$ cat src/rtl/datapath_run_monitor_if.sv
// Bus between the SAD datapath side and its run monitor.
// master drives observations, slave (the monitor) drives verdicts.
interface datapath_run_monitor_if #(
  parameter int PC_W    = 32,
  parameter int DATA_W  = 32,
  parameter int NUM_RES = 2,
  parameter int CNT_W   = 32
) ();
  logic                      Enable;
  logic [PC_W-1:0]           PC;
  logic [NUM_RES*DATA_W-1:0] ResIn;
  logic [NUM_RES*DATA_W-1:0] ResExp;
  logic [DATA_W-1:0]         SadIn;
  logic                      Done;
  logic                      Pass;
  logic                      TimedOut;
  logic [NUM_RES-1:0]        MismatchMask;
  logic [NUM_RES*DATA_W-1:0] ResCap;
  logic [CNT_W-1:0]          CycleCount;
  logic [DATA_W-1:0]         MinSad;
  logic [CNT_W-1:0]          SadUpdates;

  modport master (
    output Enable, PC, ResIn, ResExp, SadIn,
    input  Done, Pass, TimedOut, MismatchMask,
    input  ResCap, CycleCount, MinSad, SadUpdates
  );

  modport slave (
    input  Enable, PC, ResIn, ResExp, SadIn,
    output Done, Pass, TimedOut, MismatchMask,
    output ResCap, CycleCount, MinSad, SadUpdates
  );
endinterface

$ cat src/rtl/datapath_run_monitor.sv
// Run monitor for the pipelined SAD datapath: halt detection,
// result capture/compare, running min-SAD and cycle timeout.
module datapath_run_monitor #(
  parameter int PC_W        = 32,
  parameter int DATA_W      = 32,
  parameter int NUM_RES     = 2,
  parameter int HALT_CYCLES = 4,
  parameter int TIMEOUT     = 100000,
  parameter int CNT_W       = 32
) (
  input logic Clk,
  input logic Rst,
  datapath_run_monitor_if.slave bus
);

  localparam int SC_W =
    (HALT_CYCLES < 2) ? 1 : $clog2(HALT_CYCLES + 1);
  localparam logic [CNT_W-1:0] C_TO = CNT_W'(TIMEOUT);
  localparam logic [SC_W-1:0] C_HLAST = SC_W'(HALT_CYCLES - 1);

  typedef enum logic [1:0] {
    S_RUN,
    S_HALTED,
    S_TIMEOUT
  } state_t;

  state_t                    r_state;
  logic [PC_W-1:0]           r_pc_q;
  logic [SC_W-1:0]           r_stable;
  logic [CNT_W-1:0]          r_cyc;
  logic [CNT_W-1:0]          r_upd;
  logic [DATA_W-1:0]         r_min;
  logic                      r_done;
  logic                      r_pass;
  logic                      r_to;
  logic [NUM_RES-1:0]        r_mask;
  logic [NUM_RES*DATA_W-1:0] r_cap;

  logic                      w_run;
  logic                      w_same;
  logic                      w_halt;
  logic                      w_tmo;
  logic                      w_sad_lt;
  logic [SC_W-1:0]           w_stable_nx;
  logic [CNT_W-1:0]          w_cyc_nx;
  logic [CNT_W-1:0]          w_upd_nx;
  logic [NUM_RES-1:0]        w_mis;

  assign w_run    = (r_state == S_RUN) && bus.Enable;
  assign w_same   = (bus.PC == r_pc_q);
  assign w_halt   = w_same && (r_stable == C_HLAST);
  assign w_sad_lt = (bus.SadIn < r_min);

  // Counters saturate rather than wrap
  assign w_stable_nx = (&r_stable) ? r_stable : r_stable + SC_W'(1);
  assign w_cyc_nx    = (&r_cyc) ? r_cyc : r_cyc + CNT_W'(1);
  assign w_upd_nx    = (&r_upd) ? r_upd : r_upd + CNT_W'(1);
  assign w_tmo       = (w_cyc_nx == C_TO);

  always_comb begin
    w_mis = '0;
    for (int i = 0; i < NUM_RES; i++) begin
      w_mis[i] = bus.ResIn[i*DATA_W +: DATA_W] !=
                 bus.ResExp[i*DATA_W +: DATA_W];
    end
  end

  always_ff @(posedge Clk or posedge Rst) begin
    if (Rst) begin
      r_state  <= S_RUN;
      r_pc_q   <= '0;
      r_stable <= '0;
      r_cyc    <= '0;
      r_upd    <= '0;
      r_min    <= '1;
      r_done   <= 1'b0;
      r_pass   <= 1'b0;
      r_to     <= 1'b0;
      r_mask   <= '0;
      r_cap    <= '0;
    end else if (w_run) begin
      r_pc_q   <= bus.PC;
      r_stable <= w_same ? w_stable_nx : '0;
      if (w_sad_lt) begin
        r_min <= bus.SadIn;
        r_upd <= w_upd_nx;
      end
      // Halt outranks a timeout landing on the same edge
      if (w_halt) begin
        r_state <= S_HALTED;
        r_cap   <= bus.ResIn;
        r_mask  <= w_mis;
        r_done  <= 1'b1;
        r_pass  <= ~|w_mis;
      end else begin
        r_cyc <= w_cyc_nx;
        if (w_tmo) begin
          r_state <= S_TIMEOUT;
          r_done  <= 1'b1;
          r_to    <= 1'b1;
          r_pass  <= 1'b0;
        end
      end
    end
  end

  assign bus.Done         = r_done;
  assign bus.Pass         = r_pass;
  assign bus.TimedOut     = r_to;
  assign bus.MismatchMask = r_mask;
  assign bus.ResCap       = r_cap;
  assign bus.CycleCount   = r_cyc;
  assign bus.MinSad       = r_min;
  assign bus.SadUpdates   = r_upd;

endmodule

$ cat src/flat_wrapper.sv
// flat-port wrapper written by rule: the top's interface ports become plain ports
module datapath_run_monitor_flat 
#(
  parameter int PC_W        = 32,
  parameter int DATA_W      = 32,
  parameter int NUM_RES     = 2,
  parameter int HALT_CYCLES = 4,
  parameter int TIMEOUT     = 100000,
  parameter int CNT_W       = 32
)
  (Clk, Rst, bus_Enable, bus_PC, bus_ResIn, bus_ResExp, bus_SadIn, bus_Done, bus_Pass, bus_TimedOut, bus_MismatchMask, bus_ResCap, bus_CycleCount, bus_MinSad, bus_SadUpdates);
  datapath_run_monitor_if #(.PC_W(PC_W), .DATA_W(DATA_W), .NUM_RES(NUM_RES), .CNT_W(CNT_W)) bus_i ();
  input logic Clk;
  input logic Rst;
  input wire logic [$bits(bus_i.Enable)-1:0] bus_Enable;
  input wire logic [$bits(bus_i.PC)-1:0] bus_PC;
  input wire logic [$bits(bus_i.ResIn)-1:0] bus_ResIn;
  input wire logic [$bits(bus_i.ResExp)-1:0] bus_ResExp;
  input wire logic [$bits(bus_i.SadIn)-1:0] bus_SadIn;
  output wire logic [$bits(bus_i.Done)-1:0] bus_Done;
  output wire logic [$bits(bus_i.Pass)-1:0] bus_Pass;
  output wire logic [$bits(bus_i.TimedOut)-1:0] bus_TimedOut;
  output wire logic [$bits(bus_i.MismatchMask)-1:0] bus_MismatchMask;
  output wire logic [$bits(bus_i.ResCap)-1:0] bus_ResCap;
  output wire logic [$bits(bus_i.CycleCount)-1:0] bus_CycleCount;
  output wire logic [$bits(bus_i.MinSad)-1:0] bus_MinSad;
  output wire logic [$bits(bus_i.SadUpdates)-1:0] bus_SadUpdates;
  assign bus_i.Enable = bus_Enable;
  assign bus_i.PC = bus_PC;
  assign bus_i.ResIn = bus_ResIn;
  assign bus_i.ResExp = bus_ResExp;
  assign bus_i.SadIn = bus_SadIn;
  assign bus_Done = bus_i.Done;
  assign bus_Pass = bus_i.Pass;
  assign bus_TimedOut = bus_i.TimedOut;
  assign bus_MismatchMask = bus_i.MismatchMask;
  assign bus_ResCap = bus_i.ResCap;
  assign bus_CycleCount = bus_i.CycleCount;
  assign bus_MinSad = bus_i.MinSad;
  assign bus_SadUpdates = bus_i.SadUpdates;
  datapath_run_monitor #(.PC_W(PC_W), .DATA_W(DATA_W), .NUM_RES(NUM_RES), .HALT_CYCLES(HALT_CYCLES), .TIMEOUT(TIMEOUT), .CNT_W(CNT_W)) u_core (.Clk(Clk), .Rst(Rst), .bus(bus_i));
endmodule
$ cat config.mk
export PLATFORM = asap7
export DESIGN_NAME = datapath_run_monitor_flat
export DESIGN_NICKNAME = d
export VERILOG_FILES = /design/src/rtl/datapath_run_monitor_if.sv /design/src/rtl/datapath_run_monitor.sv /design/src/flat_wrapper.sv
export SDC_FILE = /design/constraint.sdc
export NUM_CORES = 1
export LEC_CHECK = 0
export BUFFER_PORTS_ARGS = -buffer_cell BUFx2_ASAP7_75t_R
export CAP_MARGIN = 20
export CORE_MARGIN = 1
export CORE_UTILIZATION = 55
export CORNER = TC
export CTS_CLUSTER_DIAMETER = 25
export DETAILED_ROUTE_END_ITERATION = 10
export PLACE_DENSITY_LB_ADDON = 0.05
export SLEW_MARGIN = 10
export SYNTH_ARGS = -nofsm -noshare
export SYNTH_HDL_FRONTEND = slang
export SYNTH_SLANG_ARGS = --single-unit
$ cat constraint.sdc
# times in ps, capacitances in fF
create_clock -name Clk -period 1542 [get_ports Clk]
set_clock_uncertainty 20 [all_clocks]
set_input_delay 385.5 -clock Clk [delete_from_list [all_inputs] [get_ports Clk]]
set_output_delay 385.5 -clock Clk [all_outputs]
set_load 0.5 [all_outputs]
$ cat asap7_excerpts/config.mk
# From asap7/config.mk (excerpt)
# The design's config.mk overrides what is set with ?=.
export DONT_USE_CELLS          = *x1p*_ASAP7* *xp*_ASAP7*
export DONT_USE_CELLS          += SDF* ICG*
export IO_PLACER_H             ?= M4
export IO_PLACER_V             ?= M5
export MIN_ROUTING_LAYER       ?= M2
export MIN_CLK_ROUTING_LAYER   ?= M4
export MAX_ROUTING_LAYER       ?= M7
$ cat asap7_excerpts/tech.lef
# From asap7/lef/asap7_tech_1x_201209.lef (excerpt)
LAYER M2
  TYPE ROUTING ;
  DIRECTION HORIZONTAL ;
  WIDTH 0.018 ;
  PITCH 0.045 0.036 ;
END M2
LAYER M3
  TYPE ROUTING ;
  DIRECTION VERTICAL ;
  PITCH 0.036 ;
  WIDTH 0.018 ;
END M3
LAYER M4
  TYPE ROUTING ;
  DIRECTION HORIZONTAL ;
  PITCH 0.048 ;
  WIDTH 0.024 ;
END M4
LAYER M5
  TYPE ROUTING ;
  DIRECTION VERTICAL ;
  PITCH 0.048 ;
  WIDTH 0.024 ;
END M5
LAYER M6
  TYPE ROUTING ;
  DIRECTION HORIZONTAL ;
  PITCH 0.064 ;
  WIDTH 0.032 ;
END M6
LAYER M7
  TYPE ROUTING ;
  DIRECTION VERTICAL ;
  PITCH 0.064 ;
  WIDTH 0.032 ;
  TYPE ROUTING ;
  DIRECTION VERTICAL ;
END M7
# From asap7/lef/asap7sc7p5t_28_R_1x_220121a.lef (excerpt)
SITE asap7sc7p5t
  CLASS CORE ;
  SIZE 0.054 BY 0.270 ;
END asap7sc7p5t
$ cat asap7_excerpts/setRC.tcl
# From asap7/setRC.tcl (excerpt)
# Resistance in kohm and capacitance in fF, per um of wire. Final timing uses extracted values instead.
set_layer_rc -layer M2 -resistance 4.62311E-02 -capacitance 1.84542E-01
set_layer_rc -layer M3 -resistance 3.63251E-02 -capacitance 1.53955E-01
set_layer_rc -layer M4 -resistance 2.03083E-02 -capacitance 1.89434E-01
set_layer_rc -layer M5 -resistance 1.93005E-02 -capacitance 1.71593E-01
set_layer_rc -layer M6 -resistance 1.18619E-02 -capacitance 1.76146E-01
set_layer_rc -layer M7 -resistance 1.25311E-02 -capacitance 1.47030E-01
set_wire_rc -signal -resistance 3.23151E-02 -capacitance 1.73323E-01
set_wire_rc -clock -resistance 5.13971E-02 -capacitance 1.44549E-01
$ cat asap7_excerpts/cells.lib
/* An excerpt, not the whole library; the values are those that the flow read. It holds, for a
   selection of cell families, the type with the most total area after synthesis (run 1). It also
   covers part of the worst setup path after synthesis (run 1). Delay tables are given for some arcs
   of that path, cut to the rows and columns near its slews and loads. Of an arc's conditions, only
   those that set its delay on the path are kept. Units and nominal conditions, the same in each
   file, are given once. Everything else is left out. */
/* asap7/lib/NLDM/asap7sc7p5t_INVBUF_RVT_TT_nldm_220122.lib.gz */
library (asap7sc7p5t_INVBUF_RVT_TT_nldm_211120) {
  delay_model : table_lookup;
  capacitive_load_unit (1,ff);
  leakage_power_unit : "1pW";
  time_unit : "1ps";
  voltage_unit : "1V";
  input_threshold_pct_fall : 50;
  input_threshold_pct_rise : 50;
  nom_temperature : 25;
  nom_voltage : 0.7;
  output_threshold_pct_fall : 50;
  output_threshold_pct_rise : 50;
  slew_lower_threshold_pct_fall : 10;
  slew_lower_threshold_pct_rise : 10;
  slew_upper_threshold_pct_fall : 90;
  slew_upper_threshold_pct_rise : 90;
  operating_conditions (PVT_0P7V_25C) {
    process : 1;
    temperature : 25;
    voltage : 0.7;
  }
  lu_table_template (delay_template_7x7_x1) {
    variable_1 : input_net_transition;
    variable_2 : total_output_net_capacitance;
  }
  cell (BUFx2_ASAP7_75t_R) {
    area : 0.0729;
    pin (Y) {
      direction : output;
      function : "A";
      timing () {
        related_pin : "A";
        timing_sense : positive_unate;
        timing_type : combinational;
        cell_fall (delay_template_7x7_x1) {
          index_1 ("20, 40, 80");
          index_2 ("2.88, 5.76, 11.52, 23.04");
          values ( \
            "26.8191, 32.0155, 41.7962, 60.6564", \
            "33.4216, 38.7057, 48.4234, 67.1997", \
            "42.5447, 48.1008, 57.9234, 76.8625" \
          );
        }
      }
    }
    pin (A) {
      direction : input;
      capacitance : 0.534279;
    }
  }
}
/* asap7/lib/NLDM/asap7sc7p5t_OA_RVT_TT_nldm_211120.lib.gz */
library (asap7sc7p5t_OA_RVT_TT_nldm_211120) {
  lu_table_template (delay_template_7x7_x1) {
    variable_1 : input_net_transition;
    variable_2 : total_output_net_capacitance;
  }
  cell (OA21x2_ASAP7_75t_R) {
    area : 0.10206;
    leakage_power () {
      value : 177.822;
    }
    pin (Y) {
      direction : output;
      function : "(A1 * B) + (A2 * B)";
      timing () {
        related_pin : "B";
        timing_sense : positive_unate;
        timing_type : combinational;
        when : "(A1 * !A2)";
        cell_rise (delay_template_7x7_x1) {
          index_1 ("10, 20, 40");
          index_2 ("1.44, 2.88");
          values ( \
            "22.9436, 26.6196", \
            "25.2324, 28.9025", \
            "29.2952, 33.0099" \
          );
        }
      }
    }
    pin (A1) {
      direction : input;
      capacitance : 0.554684;
    }
    pin (A2) {
      direction : input;
      capacitance : 0.584891;
    }
    pin (B) {
      direction : input;
      capacitance : 0.572654;
    }
  }
}
/* asap7/lib/NLDM/asap7sc7p5t_SEQ_RVT_TT_nldm_220123.lib */
library (asap7sc7p5t_SEQ_RVT_TT_nldm_220123) {
  cell (DFFASRHQNx1_ASAP7_75t_R) {
    area : 0.37908;
    leakage_power () {
      value : 288.555;
    }
    pin (QN) {
      direction : output;
      function : "IQN";
    }
    pin (CLK) {
      direction : input;
      capacitance : 0.462899;
    }
    pin (D) {
      direction : input;
      capacitance : 0.561679;
    }
    pin (RESETN) {
      direction : input;
      capacitance : 0.73979;
    }
    pin (SETN) {
      direction : input;
      capacitance : 1.07945;
    }
    ff (IQN,IQNN) {
      clear : "!SETN";
      clocked_on : "CLK";
      next_state : "!D";
      preset : "!RESETN";
    }
  }
}
/* asap7/lib/NLDM/asap7sc7p5t_SIMPLE_RVT_TT_nldm_211120.lib.gz */
library (asap7sc7p5t_SIMPLE_RVT_TT_nldm_211120) {
  lu_table_template (delay_template_7x7_x1) {
    variable_1 : input_net_transition;
    variable_2 : total_output_net_capacitance;
  }
  cell (AND5x1_ASAP7_75t_R) {
    area : 0.11664;
    pin (Y) {
      direction : output;
      function : "(A * B * C * D * E)";
      timing () {
        related_pin : "E";
        timing_sense : positive_unate;
        timing_type : combinational;
        cell_rise (delay_template_7x7_x1) {
          index_1 ("10, 20");
          index_2 ("5.76, 11.52");
          values ( \
            "61.6169, 85.1596", \
            "63.2084, 86.7433" \
          );
        }
      }
    }
    pin (A) {
      direction : input;
      capacitance : 0.515454;
    }
    pin (B) {
      direction : input;
      capacitance : 0.467662;
    }
    pin (C) {
      direction : input;
      capacitance : 0.466734;
    }
    pin (D) {
      direction : input;
      capacitance : 0.468173;
    }
    pin (E) {
      direction : input;
      capacitance : 0.505024;
    }
  }
  cell (XOR2x2_ASAP7_75t_R) {
    area : 0.16038;
    leakage_power () {
      value : 239.295;
    }
    pin (Y) {
      direction : output;
      function : "(A * !B) + (!A * B)";
      timing () {
        related_pin : "A";
        timing_sense : negative_unate;
        timing_type : combinational;
        when : "B";
        cell_rise (delay_template_7x7_x1) {
          index_1 ("5, 10");
          index_2 ("1.44, 2.88");
          values ( \
            "32.1664, 35.9781", \
            "33.7981, 37.603" \
          );
        }
      }
    }
    pin (A) {
      direction : input;
      capacitance : 0.920837;
    }
    pin (B) {
      direction : input;
      capacitance : 0.972031;
    }
  }
}
== After elaboration in Yosys (flattened, before gate mapping) ==
Cells that the tools add are included.

* Register bits: 202
* Bits of input ports: 195

* Add/sub/neg operators: 3
* Order comparisons: 1
* Equal/unequal tests: 6
* Multiplexer cells: 9
* Bitwise gates (word level): 2
* Reduce and logical (&&, ||, !) cells: 16

{| class="wikitable"
|+ Operator list
! cell !! count
|-
| $add A32 B1 Y32 const B || 2
|-
| $ne A32 B32 Y1 || 2
|-
| $reduce_and A32 Y1 || 2
|-
| $eq A32 B17 Y1 const B || 1
|-
| $eq A32 B32 Y1 || 1
|-
| $lt A32 B32 Y1 || 1
|-
| $mux W32 || 1
|-
| $reduce_and A2 Y1 || 5
|-
| $reduce_and A3 Y1 || 3
|-
| $mux W3 || 2
|-
| $mux W1 || 4
|-
| $mux W2 || 2
|-
| $add A3 B1 Y3 const B || 1
|-
| $eq A3 B2 Y1 const B || 1
|-
| $logic_and A1 B1 Y1 || 2
|-
| $logic_not A2 Y1 || 1
|-
| $ne A2 B2 Y1 const B || 1
|-
| $not A1 Y1 || 2
|-
| $reduce_bool A2 Y1 || 1
|-
| $reduce_or A2 Y1 || 1
|-
| $logic_not A1 Y1 || 1
|}

== Logic depth before layout (Yosys ltp) ==
Gate-level depths: netlist (run 1).

* Word-level depth: 5
* Depth in mapped cells: 11
* Mapped depth without buffers: 8

== Least setup slack after synthesis (run 1) ==
OpenSTA, ideal clock, no wires.

* Path type: input-to-reg
* Start point: in bus_PC[2]
* End point: reg u_core.r_cyc[8] (netlist: u_core.bus.CycleCount[8])
* Library setup time: 18.8 ps
* Arrival: 677.2 ps
* Path slack: 826.0 ps
* Stages on the path: 10
* Cells stage by stage: XOR2x2 AND4x1 AND5x1 AND4x1 AND4x1 BUFx4f NOR2x1 BUFx2 NAND2x1 OA21x2

* Cells in the longest elaborated chain, start to end: 4

{| class="wikitable"
|+ RTL lines
! what !! RTL line !! RTL
|-
| start, declared || flat_wrapper.sv:16 || <nowiki>input wire logic [$bits(bus_i.PC)-1:0] bus_PC;</nowiki>
|-
| $eq A32 B32 Y1 || datapath_run_monitor.sv:50 || <nowiki>assign w_same = (bus.PC == r_pc_q);</nowiki>
|-
| $logic_and A1 B1 Y1 || datapath_run_monitor.sv:51 || <nowiki>assign w_halt = w_same && (r_stable == C_HLAST);</nowiki>
|-
| $not A1 Y1 (no source line) || -- ||
|-
| $reduce_and A2 Y1 (no source line) || -- ||
|-
| end signal, assigned || datapath_run_monitor.sv:96 || <nowiki>r_cyc <= w_cyc_nx;</nowiki>
|-
| end, declared || datapath_run_monitor.sv:30 || <nowiki>logic [CNT_W-1:0] r_cyc;</nowiki>
|}

Every way passes these cells.
A chain may end at the register's enable or synchronous reset.

== Worst setup path in the final report (run 1) ==
* Start point: in bus_PC[5]
* End point: reg u_core.r_pass (netlist: u_core.bus.Pass)

* Cells in the longest elaborated chain, start to end: 4
* Elaborated cells between the ends (all ways): 5
* Classes of those cells: eq/ne: 1; mux: 1; reduce/logical: 3

{| class="wikitable"
|+ RTL lines
! what !! RTL line !! RTL
|-
| $eq A32 B32 Y1 (*) || datapath_run_monitor.sv:50 ||
|-
| $logic_and A1 B1 Y1 (*) || datapath_run_monitor.sv:51 ||
|-
| $reduce_bool A2 Y1 (no source line) || -- ||
|-
| $reduce_and A2 Y1 (no source line) || -- ||
|-
| end signal, assigned || datapath_run_monitor.sv:94 || <nowiki>r_pass <= ~|w_mis;</nowiki>
|-
| end, declared || datapath_run_monitor.sv:34 || <nowiki>logic r_pass;</nowiki>
|}

Every way passes the cells marked *; elsewhere a longest branch is shown, timed or not.

== Cells and area after synthesis (run 1), for the excerpt's cell types ==
{| class="wikitable"
|+ Instances and area
! cell type !! count !! total area (µm²)
|-
| DFFASRHQNx1 || 202 || 76.574
|-
| OA21x2 || 153 || 15.615
|-
| XOR2x2 || 96 || 15.396
|-
| BUFx2 || 52 || 3.791
|-
| AND5x1 || 12 || 1.400
|-
| types not in the excerpt (39) || 748 || 67.258
|-
| all cells || 1,263 || 180.034
|}

== Slew, load and delay along the worst setup path after synthesis (run 1) ==
OpenSTA, ideal clock, no wires.

* Path type: input-to-reg
* Input arrival: 385.5 ps

{| class="wikitable"
|+ Arcs
! cell type !! timing arc !! edges !! slew at the input (ps) !! load capacitance (fF) !! arc delay (ps)
|-
| XOR2x2 || A -> Y || fall -> rise || 0.0 || 1.14 || 29.7
|-
| AND4x1 || D -> Y || rise -> rise || 11.7 || 0.51 || 29.5
|-
| AND5x1 || E -> Y || rise -> rise || 12.8 || 0.57 || 40.8
|-
| AND4x1 || D -> Y || rise -> rise || 15.4 || 0.55 || 30.4
|-
| AND4x1 || B -> Y || rise -> rise || 13.2 || 1.52 || 34.3
|-
| BUFx4f || A -> Y || rise -> rise || 21.6 || 6.29 || 25.7
|-
| NOR2x1 || B -> Y || rise -> fall || 18.0 || 4.69 || 25.1
|-
| BUFx2 || A -> Y || fall -> fall || 39.8 || 6.63 || 40.1
|-
| NAND2x1 || B -> Y || fall -> rise || 27.0 || 0.57 || 14.1
|-
| OA21x2 || B -> Y || rise -> rise || 15.4 || 0.56 || 21.9
|}

* Arrival: 677.2 ps
* Required time: 1,503.2 ps
* Path slack: 826.0 ps

==> summary.md, run 1 <==
| Metric | Value |
|---|---|
| Outcome | `finished, final reports clean` |
| Global-route wire length before repair | `6482 um` |
| Vias/cell | `7.126` |
| Cell Pwr Density | `1210 mW/mm^2` |
| DRT Wirelength | `~4200 um` |
| Post-synthesis cell area | `between 150 and 200 sq um` |
| Yosys warnings | `1` |
| Clk Latency, worst-skew pair | `~99 ps` |
| Worst Hold Path EP | `u_core.bus.SadUpdates[31]` |
| Fin crit share | `59.22%` |
| Number of port buffers | `between 300 and 400` |
| Asr flop ratio synth | `100.0%` |
| Max Cap Violations | `0` |
| Slew Viols, Final | `0` |
| Final ANT Viol Nets | `0` |
| Fin. Hold Viols | `0` |
| PostCTS Resize Cnt | `0` |
| First DRT Iteration DRCs | `around 360` |
| CP endpoint kind | `register` |
| Antenna fix cells | `0` |
| TritonRoute pass-1 iters | `4` |
| Number of synthesized register bits | `202` |
| I/O pin cnt | `360` |
| Final HPWL DP | `3199 um` |
| Highest Signal Layer | `M5` |
| Post-Syn Instances | `1263` |
| Max Fclk | `1.095 GHz` |
| Root buffer cell | `BUFx4` |
| Largest net degree at the start of global routing | `between 90 and 100` |
| Fraction of layout cells with a size suffix above 1 | `43.80%` |
| Most used DFF post-synth | `DFFASRHQNx1` |
| VDD IR-drop max | `0.0005414 V` |
| RSZ-0062 raised after global routing | `false` |
| Final Wtd Congestion | `roughly 0.60` |
| Transition time of the tightest slew-check pin | `284.9 ps` |
| Routed wl M4 | `490 um` |
| Netlist cell types | `44` |
| Reg2reg end | `u_core.bus.Pass` |
| Worst R2R Start | `u_core.r_pc_q[2]` |
| CTS tree | `done` |
| Synthesis-to-finish area growth | `22.77%` |
| # fillers | `1834` |
| Worst Min Path Start | `u_core.bus.SadUpdates[31]` |
| FF-to-FF path depth | `10` |
| Setup bufs post-CTS | `0` |
| Count of final setup violators | `0` |
| Crit-path max FO | `74` |
| M2 WL | `1412 um` |
| Hold path depth | `1` |
| Worst Hold Class | `register to register` |
| CTS buffer count | `26` |
| Die W | `20.09 um` |
| Seq/Total Area, Yosys | `42.53%` |
| CTS H-tree lvls | `1` |
| Nets | `approximately 2000` |
| Chip height | `around 20 um` |
| Core Region | `321.4 sq um` |
| Clk buf depth | `3` |
| Post-Layout Inst Area | `221.0 sq um` |
| Leak | `192.6 nW` |
| Mean Syn Cell Area | `roughly 0.14 sq um` |
| Total gr overflow | `0` |
| Number of global-route vias before repair | `12950` |
| Placed cell area | `214.5 sq um` |
| Arr. time, crit path | `around 1000 ps` |
| Vias after detailed routing | `about 14000` |
| Kind of critical path | `input pin to register` |
| Total GRT Usage | `12.18%` |
| Final Critical Period | `913.2 ps` |
| Clock transition at the registers of the reported paths | `15 ps` |
| Setup tns final | `0 ps` |
| Routed WL per cell | `approximately 2.2 um` |
| Hold_buf cts | `0` |
| CP required | `1608 ps` |
| Remaining DRCs | `0` |
| Reg2reg setup slack | `about 860 ps` |
| Cell Rows | `66` |
| Type of origin of the critical path | `input pin` |
| M3 WL | `approximately 2000 um` |
| Clock sinks | `202` |
| Worst rel slew slack | `roughly 11%` |
| DIE AREA | `403.7 sq um` |
| Starting density of the core | `56.02%` |
worst max path at each step:
| stage | startpoint | endpoint |
|---|---|---|
| after floorplan | Rst | u_core.bus.MinSad[0] |
| after global placement | bus_PC[5] | u_core.bus.Pass |
| after detailed placement | bus_PC[5] | u_core.bus.Pass |
| after CTS | bus_PC[5] | u_core.bus.Pass |
| after global routing | bus_PC[1] | u_core.bus.Pass |
| final | bus_PC[5] | u_core.bus.Pass |
metrics by stage:
| step | setup WS, ps | hold slack (ps) | power [mW] | utilization [%] | std cells |
|---|---|---|---|---|---|
| after detailed placement | 536.5 | 39.79 | 0.1372 | 66.75 | 1901 |
| after floorplan | 315.9 | 36.17 | 0.1245 | - | 1464 |
| after global placement | 539.9 | 38.56 | 0.1369 | 66.75 | 1901 |
| final | 628.8 | 39.41 | 0.2674 | 68.77 | 1947 |
| after global routing | 612.0 | 42.49 | 0.2755 | 68.77 | 1947 |
| after CTS | 632.4 | 39.48 | 0.2686 | 68.77 | 1947 |
final cells by class:
class                   instances  area, sq um  share of cell area, %
clock buffers                  45        6.430                  2.909
clock inverters                 1      0.07290                0.03298
inverters                     190        8.369                  3.786
multi-input cells             809        90.12                  40.77
flip-flops and latches        202        76.57                  34.64
well taps                     132        3.849                  1.741
tie cells                     202        8.835                  3.997
repair buffers                366        26.78                  12.12
sequential cells by signal, indices dropped and copies added (netlist names), 2 cells and up:
signal,cells
u_core.r_stable,3
u_core.bus.MismatchMask,2
u_core.bus.MinSad,32
u_core.r_pc_q,32
u_core.bus.SadUpdates,32
u_core.bus.ResCap,64
u_core.r_state,2
u_core.bus.CycleCount,32
cell usage in the layout (no fill, tap or decap), drive strengths merged, types with 47 or more instances in the layout:
cell | netlist | routed
BUF | 61 | 411
AO21 | 92 | 92
OA21 | 153 | 153
XOR2 | 96 | 96
INV | 190 | 191
XNOR2 | 47 | 47
OR4 | 52 | 52
TIEHI | 1 | 202
OR3 | 50 | 50
NAND2 | 91 | 91
DFFASRHQN | 202 | 202
routing by layer:
metal | up-vias | GRT usage, %
M3 | 1063 | 23.90
M4 | 282 | 4.314
M6 | 0 | 0
M1 | 5145 | -
M7 | - | 0
M5 | 0 | 5.190
M2 | 7384 | 26.69
power by group:
part	internal (mW)	switching, mW
registers	0.104	0
clock network	0.0764	0.0562
logic	0.0155	0.0153
total	0.196	0.0714
critical path: stages:
cell and delay, ps:
BUFx2 17, XOR2x2 35, AND4x1 32, AND5x1 41, AND4x1 32, AND4x1 31, BUFx3 77, NAND2x1 133
BUFx3 79, OA211x2 61, AO21x2 26
synthesized netlist by cell type, drive strengths merged, types with 9 or more instances:
master       n  area share, %
DFFASRHQN  202             43
INV        190            4.6
OA21       153            8.7
XOR2        96            8.6
AO21        92            4.5
NAND2       91            4.4
BUF         61            2.8
OR4         52            3.0
OR3         50            2.4
XNOR2       47            4.2
AND4        33            1.9
OR2         25            1.3
OR5         23            1.5
NOR2        21            1.0
AND2        17           0.83
OAI21       15           0.97
AND5        12           0.78
OA211       12           0.78
AND3        11           0.53
AOI21       11           0.71
AO22         9           0.66
logic make-up after synthesis:
kind of cell / Yosys count / synth area share (%)
AND/OR/NAND/NOR: 341 / 18.31
AO/OA/AOI/OAI: 319 / 18.56
other: 1 / 0.02430
flip-flops: 202 / 42.53
XOR/XNOR: 143 / 12.74
buffers and inverters: 251 / 7.394
adder cells (fa/ha/maj): 6 / 0.4373
Power figures use the tool's default switching activity.
==> inputs of run 2 (changes only) <==
clock period = 910 ps   (was 1542 ps; I/O delays follow)
==> summary.md, run 2 (synthesized netlist as in run 1, its figures left out) <==
| Metric | Value |
|---|---|
| CTS H-tree lvls | `1 (unchanged)` |
| Vias after detailed routing | `13980 (+0.75%)` |
| Core Region | `321.4 sq um (unchanged)` |
| Non-filler cells, final | `1949 (+0.10%)` |
| Arr. time, crit path | `656 ps (-324 ps)` |
| VDD IR-drop max | `0.0008694 V (+61%)` |
| Remaining DRCs | `0 (unchanged)` |
| Largest net degree at the start of global routing | `115 (+24%)` |
| Crit path cell chain | `BUFx2 -> XOR2x2 -> AND4x1 -> AND5x1 -> AND4x1 -> AND4x1 -> NAND2x1 -> OA211x2 -> AO21x2` |
| Hold Slack | `40.48 ps (+1.070 ps)` |
| First DRT Iteration DRCs | `384 (+7.0%)` |
| Crit-path max FO | `32 (-57%)` |
| Number of flip-flops in the largest register | `64 (unchanged)` |
| Fin crit share | `around two thirds` |
| # fillers | `1774 (-3.3%)` |
| Slew Viols, Final | `0 (unchanged)` |
| Pwr Total | `484.2 uW (+81%)` |
| Global-route wire length before repair | `6504 um (+0.34%)` |
| Fin. Hold Viols | `0 (unchanged)` |
| Hold_buf cts | `0 (unchanged)` |
| Kind of critical path | `input pin to register` |
| Cell Rows | `66 (unchanged)` |
| Final worst slack | `319.9 ps (-308.9 ps)` |
| Total gr overflow | `0 (unchanged)` |
| CP endpoint kind | `register` |
| CP required | `976 ps (-633 ps)` |
| Clock sinks | `202 (unchanged)` |
| Setup tns final | `0 ps (unchanged)` |
| CP Buf/Inv Count | `1 (-2)` |
| Most Frequent Cell on Critical Path | `AND4x1` |
| Max Cap Violations | `0 (unchanged)` |
| Placed cell area | `214.6 sq um (about the same)` |
| Transition time of the tightest slew-check pin | `269.9 ps (-14.97 ps)` |
| Max Fclk | `1.695 GHz` |
| Routed WL per cell | `2.139 um (-0.60%)` |
| Final Wtd Congestion | `0.5807 (-2.4%)` |
| Worst rel slew slack | `15.64% (+4.7 points)` |
| DP Cell Count | `1900 (-0.053%)` |
| Vias/cell | `7.172 (+0.65%)` |
| TritonRoute pass-1 iters | `4 (unchanged)` |
| Type of origin of the critical path | `input pin` |
| Slowest cell on crit path | `NAND2x1` |
| Leak | `195.7 nW (+1.6%)` |
| Final core utilization | `69.30% (+0.53 points)` |
| PostCTS Resize Cnt | `0 (unchanged)` |
| Antenna fix cells | `0 (unchanged)` |
| Number of port buffers | `359 (unchanged)` |
| Clk Latency, worst-skew pair | `98 ps (about the same)` |
| Fraction of layout cells with a size suffix above 1 | `43.86% (+0.062 points)` |
| Final HPWL DP | `3161 um (-1.2%)` |
| Clock transition at the registers of the reported paths | `16 ps (about the same)` |
| Setup slack at placement | `223.2 ps (-313.4 ps)` |
| Total GRT Usage | `12.12% (-0.055 points)` |
| Post-Layout Inst Area | `222.7 sq um (+0.77%)` |
| DRT Wirelength | `4169 um (-0.50%)` |
| Outcome | `finished, final reports clean` |
| Nets | `1992 (unchanged)` |
| Starting density of the core | `56.02% (unchanged)` |
| Setup bufs post-CTS | `0 (unchanged)` |
| Root buffer cell | `BUFx4` |
| Number of global-route vias before repair | `13040 (+0.70%)` |
| I/O pin cnt | `360 (unchanged)` |
| Synthesis-to-finish area growth | `23.71%` |
| Slowest stage delay, CP | `92 ps (-41 ps)` |
| Count of final setup violators | `0 (unchanged)` |
| CTS buffer count | `26 (unchanged)` |
| Clk buf depth | `3 (unchanged)` |
| CTS tree | `done` |
| Final Critical Period | `590.1 ps` |
| Chip height | `20.09 um (unchanged)` |
| DIE AREA | `403.7 sq um (unchanged)` |
| Worst Hold Class | `register to register` |
| RSZ-0062 raised after global routing | `false` |
| Most frequent cells in the layout | `363 x BUFx2, 202 x DFFASRHQNx1, 202 x TIEHIx1` |
| Die W | `20.09 um (unchanged)` |
| CP top delay family | `simple AND/OR/NAND/NOR gates` |
| Final ANT Viol Nets | `0 (unchanged)` |
| Cell Pwr Density | `2174 mW/mm^2 (+80%)` |
| Commonest non-fill, non-tap cell in the layout | `BUFx2` |
run 2: cell count changes in the layout (fill, tap and decap cells not counted):
cell and change:
BUFx6f +3, BUFx3 -4, BUFx2 -8, BUFx10 +6
BUFx24 +1, INVx3 +1, INVx5 +1, BUFx8 +2
run 2: cell type report:
type / count / area [sq um] / share of cell area [%]
clock buffers: 45 / 7.421 / 3.332
clock inverters: 3 / 0.2333 / 0.1047
inverters: 190 / 8.384 / 3.764
multi-input cells: 809 / 90.12 / 40.46
flip-flops and latches: 202 / 76.57 / 34.38
well taps: 132 / 3.849 / 1.728
tie cells: 202 / 8.835 / 3.967
repair buffers: 366 / 27.31 / 12.26
run 2: layer usage:
metal  wire, um  GRT usage [%]  vias to the layer above
M5          292          4.850                        0
M6            0              0                        0
M4          491          4.314                      293
M7            0              0                        -
M3         1952          23.42                      970
M2         1433          27.35                     7568
M1            -              -                     5147
run 2: power by group:
| group | switching [mW] | internal [mW] |
|---|---|---|
| Combinational | 0.0260 | 0.0269 |
| Clock | 0.0987 | 0.157 |
| Sequential | 0 | 0.176 |
| Total | 0.125 | 0.359 |
run 2: path summary, 6_finish.rpt:
path	start	endpoint	slack (ps)	depth (start not counted)
min reg2reg	u_core.bus.SadUpdates[31]	u_core.bus.SadUpdates[31]	40	1
max reg2reg	u_core.bus.SadUpdates[0]	u_core.bus.SadUpdates[3]	335	8
min	u_core.bus.SadUpdates[31]	u_core.bus.SadUpdates[31]	40	1
min in group asynchronous	Rst	u_core.bus.CycleCount[1]	160	2
max	bus_PC[5]	u_core.bus.Pass	320	9
max in group asynchronous	Rst	u_core.bus.ResCap[53]	492	4
run 2: worst reg2reg max path, stage delays in order (launching register included):
cell and delay, ps:
DFFASRHQNx1 83, OR5x1 53, OR2x2 34, OR3x1 46
OR5x1 59, OR3x1 60, NOR2x1 108, OR5x1 71
XNOR2x2 25
